===== config.mk =====
export PLATFORM = asap7
export DESIGN_NAME = xvga_scan_timing
export DESIGN_NICKNAME = d
export VERILOG_FILES = /design/src/rtl/xvga_scan_timing.sv
export SDC_FILE = /design/constraint.sdc
export NUM_CORES = 1
export LEC_CHECK = 0
export ABC_AREA = 1
export ABC_CLOCK_PERIOD_IN_PS = 190
export BUFFER_PORTS_ARGS = -buffer_cell BUFx4_ASAP7_75t_R
export CAP_MARGIN = 25
export CORE_UTILIZATION = 49
export CORNER = BC
export CTS_BUF_LIST = BUFx16f_ASAP7_75t_R
export CTS_CLUSTER_DIAMETER = 20
export DETAILED_ROUTE_END_ITERATION = 10
export GPL_ROUTABILITY_DRIVEN = 0
export PLACE_DENSITY = 0.83
export SYNTH_ARGS = -nofsm -noshare
export SYNTH_HDL_FRONTEND = slang
export SYNTH_SLANG_ARGS = --single-unit
export TNS_END_PERCENT = 1

===== constraint.sdc =====
# times in ps, capacitances in fF
create_clock -name vclock -period 190 [get_ports vclock]
set_input_delay 28.5 -clock vclock [delete_from_list [all_inputs] [get_ports vclock]]
set_output_delay 28.5 -clock vclock [all_outputs]
set_load 5 [all_outputs]

===== src/rtl/xvga_scan_timing.sv =====
// 1024x768@60 raster timing generator and pipeline-aligned VGA output stage.
// Latency: hcount/vcount/sync/blank are registered together; vga_* trail the coordinates by PIPE_DELAY+1 clocks.
// Backpressure: none; the raster free-runs and pixel_in is sampled every clock.
module xvga_scan_timing #(
  parameter int H_ACTIVE   = 1024,
  parameter int H_FP       = 24,
  parameter int H_SYNC     = 136,
  parameter int H_BP       = 160,
  parameter int V_ACTIVE   = 768,
  parameter int V_FP       = 3,
  parameter int V_SYNC     = 6,
  parameter int V_BP       = 29,
  parameter int PIPE_DELAY = 1
) (
  input  logic        vclock,
  input  logic        reset,
  output logic [10:0] hcount,
  output logic [10:0] vcount,
  output logic        hsync,
  output logic        vsync,
  output logic        blank,
  output logic        frame_start,
  input  logic [23:0] pixel_in,
  output logic [23:0] vga_rgb,
  output logic        vga_hsync,
  output logic        vga_vsync,
  output logic        vga_blank
);

  localparam int H_TOTAL = H_ACTIVE + H_FP + H_SYNC + H_BP;
  localparam int V_TOTAL = V_ACTIVE + V_FP + V_SYNC + V_BP;

  localparam logic [10:0] H_LAST = 11'(H_TOTAL - 1);
  localparam logic [10:0] V_LAST = 11'(V_TOTAL - 1);
  localparam logic [10:0] H_ACT  = 11'(H_ACTIVE);
  localparam logic [10:0] V_ACT  = 11'(V_ACTIVE);
  localparam logic [10:0] HS_BEG = 11'(H_ACTIVE + H_FP);
  localparam logic [10:0] HS_END = 11'(H_ACTIVE + H_FP + H_SYNC);
  localparam logic [10:0] VS_BEG = 11'(V_ACTIVE + V_FP);
  localparam logic [10:0] VS_END = 11'(V_ACTIVE + V_FP + V_SYNC);

  // Stage 0 of the delay line is the raw {hsync, vsync, blank} register
  // itself, so the tap at PIPE_DELAY lines up with the coordinates that
  // pixel_in currently represents.
  localparam logic [2:0] RAW_RST  = 3'b110;
  localparam logic [2:0] IDLE_SIG = 3'b111;

  logic [10:0] hcount_q, hcount_d;
  logic [10:0] vcount_q, vcount_d;
  logic        frame_start_q, frame_start_d;
  logic [2:0]  raw_d;
  logic [2:0]  dly_q [0:PIPE_DELAY];
  logic [2:0]  tap;
  logic [23:0] vga_rgb_q;
  logic        vga_hsync_q, vga_vsync_q, vga_blank_q;

  // Next raster position; frame_start flags the wrap from the last pixel back to (0,0).
  always_comb begin
    hcount_d      = hcount_q + 11'd1;
    vcount_d      = vcount_q;
    frame_start_d = 1'b0;
    if (hcount_q == H_LAST) begin
      hcount_d = '0;
      if (vcount_q == V_LAST) begin
        vcount_d      = '0;
        frame_start_d = 1'b1;
      end else begin
        vcount_d = vcount_q + 11'd1;
      end
    end
  end

  // Raw sync/blank decoded from the next position so they register in step with the counters.
  always_comb begin
    raw_d    = IDLE_SIG;
    raw_d[2] = !((hcount_d >= HS_BEG) && (hcount_d < HS_END));
    raw_d[1] = !((vcount_d >= VS_BEG) && (vcount_d < VS_END));
    raw_d[0] = (hcount_d >= H_ACT) || (vcount_d >= V_ACT);
  end

  // Raster counters, raw timing register and sync/blank delay line.
  always_ff @(posedge vclock) begin
    if (reset) begin
      hcount_q      <= '0;
      vcount_q      <= '0;
      frame_start_q <= 1'b0;
      dly_q[0]      <= RAW_RST;
      for (int i = 1; i <= PIPE_DELAY; i++) begin
        dly_q[i] <= IDLE_SIG;
      end
    end else begin
      hcount_q      <= hcount_d;
      vcount_q      <= vcount_d;
      frame_start_q <= frame_start_d;
      dly_q[0]      <= raw_d;
      for (int i = 1; i <= PIPE_DELAY; i++) begin
        dly_q[i] <= dly_q[i-1];
      end
    end
  end

  assign tap = dly_q[PIPE_DELAY];

  // Output register: colour is forced black whenever the matching blank is set.
  always_ff @(posedge vclock) begin
    if (reset) begin
      vga_rgb_q   <= '0;
      vga_hsync_q <= 1'b1;
      vga_vsync_q <= 1'b1;
      vga_blank_q <= 1'b1;
    end else begin
      vga_rgb_q   <= tap[0] ? 24'h000000 : pixel_in;
      vga_hsync_q <= tap[2];
      vga_vsync_q <= tap[1];
      vga_blank_q <= tap[0];
    end
  end

  assign hcount      = hcount_q;
  assign vcount      = vcount_q;
  assign hsync       = dly_q[0][2];
  assign vsync       = dly_q[0][1];
  assign blank       = dly_q[0][0];
  assign frame_start = frame_start_q;
  assign vga_rgb     = vga_rgb_q;
  assign vga_hsync   = vga_hsync_q;
  assign vga_vsync   = vga_vsync_q;
  assign vga_blank   = vga_blank_q;

endmodule


# ---- Word-level counts from Yosys, hierarchy flattened
# Memory sizes are Yosys's and may differ from the RTL's.
# Index checks and enable logic that the tools add are counted.
# W data, S select, Z words.
dict set report totals {
  ramBits 6
  elab_cells 37
  output_inout_bits 53
  memories 1
  input_bits 26
  register_bits 50
}
dict set report op_classes {
  n_addsub 2
  n_lt_le_gt_ge 6
  n_eq_ne 2
  muxes 9
  bitwise 3
  reduce_logical 7
}
# memory words width read_ports rd_ports_with_merged_regs write_ports line_no
set mem_list {}
lappend mem_list {dly_q 2 3 2 0 2 52} ;# logic [2:0] dly_q [0:PIPE_DELAY];
# op n
set op_table {}
lappend op_table {{$mux W11} 3}
lappend op_table {{$add A11 B1 Y11 const B} 2}
lappend op_table {{$ge A11 B10 Y1 const B} 2}
lappend op_table {{$ge A11 B11 Y1 const B} 2}
lappend op_table {{$eq A11 B10 Y1 const B} 1}
lappend op_table {{$eq A11 B11 Y1 const B} 1}
lappend op_table {{$lt A11 B10 Y1 const B} 1}
lappend op_table {{$lt A11 B11 Y1 const B} 1}
lappend op_table {{$mux W3} 2}
lappend op_table {{$mux W1} 4}
lappend op_table {{$reduce_or A2 Y1} 2}
lappend op_table {{$logic_and A1 B1 Y1} 2}
lappend op_table {{$logic_not A1 Y1} 2}
lappend op_table {{$or A1 B1 Y1} 2}
lappend op_table {{$logic_or A1 B1 Y1} 1}
lappend op_table {{$not A1 Y1} 1}

# ---- Logic depth before layout (Yosys ltp)
# Gate-level depths: netlist of run 1.
dict set report logic_depth {
  ltp_word 7
  depth_mapped 11
  depth_no_buf 11
}

# ---- Least setup slack after synthesis of run 1
# Ideal clock, no wire load.
dict set report synth_path {
  path_type {register to register}
  start {reg vcount_q[2], in the netlist vcount[2]}
  end {mem dly_q[0][1]}
  setup_ps 15.4
  n_path_buf 0
  stages_incl_launch_ff 10
  path_slack_ps -18.9
  arrival_ps 193.5
  cell_sequence {DFFHQNx1 > INVx1 > AND2x2 > NAND2x2 > XOR2x2 > OAI21x1 > NOR2x1 > NAND2x1 > NOR2x1 > NAND2x2}
}
# element line_no
set synth_lines {}
lappend synth_lines {{start: declaration} 49} ;# logic [10:0] vcount_q, vcount_d;
lappend synth_lines {{start signal: assignment} 93} ;# vcount_q <= vcount_d;
lappend synth_lines {{end: declaration} 52}

# ---- Worst setup path in the final report of run 1
dict set report layout_path {
  start {reg hcount_q[2], in the netlist hcount[2]}
  end {reg vcount_q[9], in the netlist vcount[9]}
}
dict set report layout_via {
  elab_chain_len 2
}
# element line_no
set layout_rtl {}
lappend layout_rtl {{start: declaration} 48} ;# logic [10:0] hcount_q, hcount_d;
lappend layout_rtl {{start signal: assignment} 92} ;# hcount_q <= hcount_d;
lappend layout_rtl {{$eq A11 B11 Y1} 62} ;# if (hcount_q == H_LAST) begin
lappend layout_rtl {{$mux W11} 62}
# Every way passes these cells.
# A chain may end at the register's enable or synchronous reset.

==> metrics.cfg, run 1 <==
[floorplan]
fp-row-count=33
die_x_um=11.0
start_util_pct=49.6
pin_count=79
die_h_um=11.0
fp.coreArea_um2=79.9
dieArea_um2=121

[detailed_routing]
drt-pass1-iter-count=2
vias=2700
m3_length_um=352
top_layer_used=M5
totalWireLength_um=730
wl_m2_um=289
ant_nets=0
avgViaCountPerCell=5.42
drc=0
m4_length_um=65
drt_iter0_drc=98
wl_per_cell_um=1.47

[synthesis]
postSynthAreaPerCell_um2=0.129
synthCells=308
synth_fp_nets=334
ys_top_cells_by_area=DFFHQNx1 41%, NOR2x1 8.8%, AND3x1 6.2%, INVx1 6.2%, NAND2x1 5.7%
yosys_warnings=1
netlist-cell-type-count=25
ys_ff_latch=56
synth_top_area_cell=DFFHQNx1
seq_area_frac_synth_pct=41.2
synth_area_um2=39.6
yosysTopAreaCellShare_pct=41.2

[final_layout]
mostFrequentLayoutCells=78 x BUFx4, 56 x DFFHQNx1, 54 x INVx1, 45 x BUFx3, 39 x NOR2x1
drive_gt1_share_pct=46.3
final_common_cell=BUFx4
fin_cells=498
area.growth.synth_to_final_pct=41.1
fill_cells=408
nNetsFinal=457
finish.instance_area_um2=55.9
ff_latch_area_um2=16.3
fin_util_pct=70.0
multiInputGateArea_um2=20.2
diodes=0

[worst_hold_path]
whs_path_depth=2
hp-class=in -> reg
worstHoldEndpoint=vga_rgb[18]
min_from=pixel_in[18]

[critical_path]
r2r-start=hcount[2]
rr_worst_depth=10
crit_path_start_kind=flip-flop
cp.required_ps=217
r2r_slack_ps=-8
critPathLaunch=hcount[2]
crit_chain=NOR2x1 -> NAND2x2 -> NOR2x2 -> BUFx6f -> AND2x2 -> NAND2x1 -> NOR2x1 -> BUFx3 -> AND2x2 -> OA21x2
r2r_end=vcount[9]
arrival_ps=225
critPathMaxStageDelay_ps=41
cp-end-kind=flip-flop
crit_type=reg -> reg
crit_fanout=4
critPathSlowestCell=DFFHQNx1

[clock_tree]
cts_tree=done
cts.sinks=56
cts_made_buffers=5
htree_levels=2
clk-insertion-delay-late_ps=34
cts_buffer_depth=2
cts.clk_slew.worst_paths_ps=12
cts_root_buffer=BUFx16f
cts_hold_buf=0

[sta]
hold_ws_ps=10.8
max_clock_freq_mhz=5060
hold_viol=0
worstMarginPinSlew_ps=42.8
grt_setup_unrepaired=yes
skew_ps=3.58
setup_slack_ps=-7.70
min_period_ps=198
setup_total_negative_slack_ps=-23.6
slew_viol_final=0
slew_headroom_pct=86.6
setup_viol=5
fin_crit_sh_pct=104

[global_routing]
grt_max_degree=26
grt_overflow=0
grt_usage_pct=7.57
grt_pass1_vias=2691
grt_pass1_wl_um=1200

[outcome]
status=finished with violations
violations=setup timing

[power]
max-vdd-ir-drop_uv=7380
power_mw=1.02
p_leak_nw=40.3
power.density_nw_per_um2=18200

[place]
dpl_cell_area_um2=52.5
dp.cells=483
dp_hpwl_um=579
dpl_worst_slack_ps=-11.9
io_buffers=78

[flow_run]
drv_cap=0

==> area by class of cell <==
class | instances | share of cell area (%)
timing repair buffer | 125 | 21.8
tap | 66 | 3.44
multi-input combinational | 179 | 36.1
inverter | 64 | 5.30
sequential | 56 | 29.2
clock inverter | 2 | 0.678
clock buffer | 6 | 3.44
==> registers in the layout, summed over array words and instances (netlist names) <==
name,count
vga_rgb,24
vga_vsync,1
vga_blank,1
frame_start,1
vcount,11
dly_q,6
vga_hsync,1
hcount,11
==> Yosys cell counts <==
cell / n
AND2x2: 18
AND2x4: 1
AND3x1: 28
AND3x4: 1
AO21x1: 2
AOI21x1: 6
BUFx2: 8
BUFx3: 1
BUFx6f: 1
DFFHQNx1: 56
INVx1: 56
INVx2: 7
INVx3: 1
NAND2x1: 26
NAND2x2: 7
NAND3x1: 8
NAND3x2: 1
NOR2x1: 40
NOR2x2: 7
NOR3x1: 3
NOR3x2: 2
OA21x2: 3
OAI21x1: 12
XOR2x1: 3
XOR2x2: 10
==> layer usage <==
layer / vias up / GRT usage, %
M6: 0 / 0
M4: 30 / 2.61
M2: 1388 / 16.8
M7: - / 0
M5: 0 / 1.99
M1: 1154 / -
M3: 128 / 15.4
==> where the power goes <==
part           internal (mW)  switching, mW  leakage, nW
clock                  0.294          0.177         2.08
sequential             0.455        0.00408         8.88
combinational         0.0434         0.0426         29.3
total                  0.793          0.224         40.3
==> how the worst max path moves through the flow <==
| stage | depth (start not counted) | end | slack [ps] |
|---|---|---|---|
| global route | 9 | dly_q[0][1] | -13 |
| detailed placement | 10 | dly_q[0][1] | -12 |
| global placement | 10 | dly_q[0][1] | -8 |
| floorplan | 9 | dly_q[0][1] | -10 |
| CTS | 9 | dly_q[0][2] | -5 |
| finish | 10 | vcount[9] | -8 |
==> critical path, delay by kind of cell, from the launching register on <==
kind	cells	cell delay [ps]
AND/OR/NAND/NOR	7	100
buffers and inverters	2	31
flip-flops	1	41
AO/OA/AOI/OAI	1	16
==> what timing repair did <==
action,4_1_cts,5_1_grt
setup buffers,5,1
resized for setup,0,4
cloned,0,1
pin swaps,9,11
setup endpoints to repair,5,8
hold endpoints to repair,0,0
==> logic make-up after synthesis <==
family	Yosys count	synth area share [%]
AND/OR/NAND/NOR	142	37.4
buffers and inverters	74	9.46
flip-flops	56	41.2
AO/OA/AOI/OAI	23	6.51
XOR/XNOR	13	5.37
Note: power is estimated with default switching activity, not from simulation.
==> run 2, diff against run 1 <==
CORE_MARGIN = 1.5   (was not set)
==> run 2 against run 1 <==
Against the previous run:
- non-clock buffer count increased by 3
- sequential cell count unchanged
- critical endpoint unchanged
- combinational power about the same
- clock skew decreased by 0.47 ps
- die area increased by 19%
- sequential power about the same
- the run still ends with setup timing unresolved
- first-iteration DRC count decreased by 85%
- global-route usage decreased by 0.96 points
- core utilization increased by 2.8 points
- register-to-register slack about the same
- clock power increased by 3%
- count of clock-buffer cells in the layout unchanged
==> metrics.cfg, run 2 (same netlist as run 1, synthesis figures left out) <==
[outcome]
status=finished with violations
violations=setup timing

[floorplan]
start_util_pct=51.1  ; +1.5 points
fp-row-count=32  ; -3.0%
die_x_um=12.0  ; +9.1%
die_h_um=12.0  ; +9.1%
fp.coreArea_um2=77.4  ; -3.0%
pin_count=79  ; unchanged
dieArea_um2=144  ; +19%

[critical_path]
crit_family=simple AND/OR/NAND/NOR gates
cp.required_ps=218  ; about the same
critPathSlowestCell=DFFHQNx1
crit_fanout=4  ; unchanged
crit_type=reg -> reg
arrival_ps=225  ; about the same
cp-end-kind=flip-flop
crit_buf_inv=2  ; unchanged
critPathMaxStageDelay_ps=41  ; about the same
crit_chain=NOR2x1 -> NAND2x2 -> NOR2x2 -> BUFx6f -> AND2x4 -> NAND2x2 -> NOR2x1 -> BUFx3 -> AND2x4 -> OA21x2
crit_path_start_kind=flip-flop

[detailed_routing]
totalWireLength_um=763  ; +4.5%
top_layer_used=M5
drt_iter0_drc=15  ; -85%
m4_length_um=61  ; -6.2%
avgViaCountPerCell=5.49  ; +1.3%
drt-pass1-iter-count=2  ; unchanged
vias=2736  ; +1.3%
drc=0  ; unchanged
m3_length_um=355  ; +0.85%
ant_nets=0  ; unchanged
wl_per_cell_um=1.53  ; +4.5%
wl_m2_um=322  ; +11%

[sta]
worstMarginPinSlew_ps=46.6  ; +3.77 ps
setup_slack_ps=-6.97  ; +0.734 ps
min_period_ps=197  ; -0.734 ps
setup_viol=5  ; unchanged
fin_crit_sh_pct=104  ; -0.39 points
hold_viol=0  ; unchanged
slew_viol_final=0  ; unchanged
grt_setup_unrepaired=yes
skew_ps=3.11  ; -0.470 ps
slew_headroom_pct=85.4  ; -1.2 points
max_clock_freq_mhz=5080  ; +0.37%
setup_total_negative_slack_ps=-25.3  ; -1.79 ps

[final_layout]
area.growth.synth_to_final_pct=42.2
diodes=0  ; unchanged
nNetsFinal=459  ; +0.44%
fill_cells=383  ; -6.1%
fin_cells=498  ; unchanged
multiInputGateArea_um2=20.2  ; +0.14%
mostFrequentLayoutCells=78 x BUFx4, 56 x DFFHQNx1, 53 x INVx1, 46 x BUFx3, 39 x NOR2x1
drive_gt1_share_pct=47.0  ; +0.71 points
finish.instance_area_um2=56.3  ; +0.78%
ff_latch_area_um2=16.3  ; unchanged
final_common_cell=BUFx4
largest_reg_flops=24  ; unchanged

[place]
dpl_cell_area_um2=52.6  ; +0.22%
dp.cells=483  ; unchanged
dpl_worst_slack_ps=-12.1  ; -0.222 ps
dp_hpwl_um=625  ; +7.9%
io_buffers=78  ; unchanged

[clock_tree]
cts.clk_slew.worst_paths_ps=14  ; about the same
cts_tree=done
cts_made_buffers=5  ; unchanged
cts_root_buffer=BUFx16f
cts.sinks=56  ; unchanged
cts_buffer_depth=2  ; unchanged
htree_levels=2  ; unchanged
clk-insertion-delay-late_ps=34  ; about the same

[global_routing]
grt_max_degree=34  ; +31%
grt_pass1_wl_um=1270  ; +6.0%
grt_overflow=0  ; unchanged
grt_usage_pct=6.61  ; -0.96 points
grt_pass1_vias=2639  ; -1.9%

[worst_hold_path]
hp-class=in -> reg

[flow_run]
drv_cap=0  ; unchanged

[power]
power.density_nw_per_um2=18300  ; +0.61%
max-vdd-ir-drop_uv=6140  ; -17%
p_leak_nw=41.2  ; +2.4%

## run 2: per-stage QoR
| step | power [mW] | util (%) | hold slack (ps) |
|---|---|---|---|
| 3_5_place_dp | 0.558 | 68.0 | 30.6 |
| 4_1_cts | 1.04 | 72.4 | 12.1 |
| 6_report | 1.03 | 72.7 | 11.7 |
| 5_1_grt | 1.05 | 72.7 | 10.0 |
| 3_3_place_gp | 0.557 | 68.0 | 30.6 |
| 2_1_floorplan | 0.519 | - | 29.1 |
## run 2: worst register-to-register path, stage delays in order (launching register included)
cell      delay (ps)
DFFHQNx1          41
NOR2x1            19
NAND2x2           21
NOR2x2            14
BUFx6f            17
AND2x4            15
NAND2x2            8
NOR2x1            11
BUFx3             16
AND2x4            14
OA21x2            15
## run 2: power by group
part	internal [mW]	switching, mW	total, mW
registers	0.455	0.00414	0.459
clock network	0.298	0.188	0.486
logic	0.0432	0.0424	0.0857
## run 2: area by class of cell
class	count	area share, %
inverter	64	5.28
multi-input combinational	178	35.9
clock buffer	6	3.42
clock inverter	2	0.802
timing repair buffer	128	22.3
sequential	56	29.0
tap	64	3.31
## run 2: routing by layer
| metal | vias up | GRT usage [%] |
|---|---|---|
| M7 | - | 0 |
| M6 | 0 | 0 |
| M5 | 0 | 1.69 |
| M4 | 28 | 2.03 |
| M3 | 142 | 12.9 |
| M2 | 1410 | 15.4 |
| M1 | 1156 | - |
## run 2: worst paths after layout
kind / start / end / slack (ps) / cells past startpoint
hold reg to reg: dly_q[0][5] / vga_hsync / 30 / 1
hold / removal: pixel_in[16] / vga_rgb[16] / 12 / 2
setup / recovery: hcount[2] / vcount[9] / -7 / 10
setup reg to reg: hcount[2] / vcount[9] / -7 / 10
## run 2: repair_timing
| item | in CTS | in global routing |
|---|---|---|
| cloned | 0 | 0 |
| hold buffers | 0 | 0 |
| pin swaps | 13 | 12 |
| resized for setup | 5 | 2 |
| endpoints found under the setup margin | 5 | 7 |
| setup buffers | 5 | 2 |
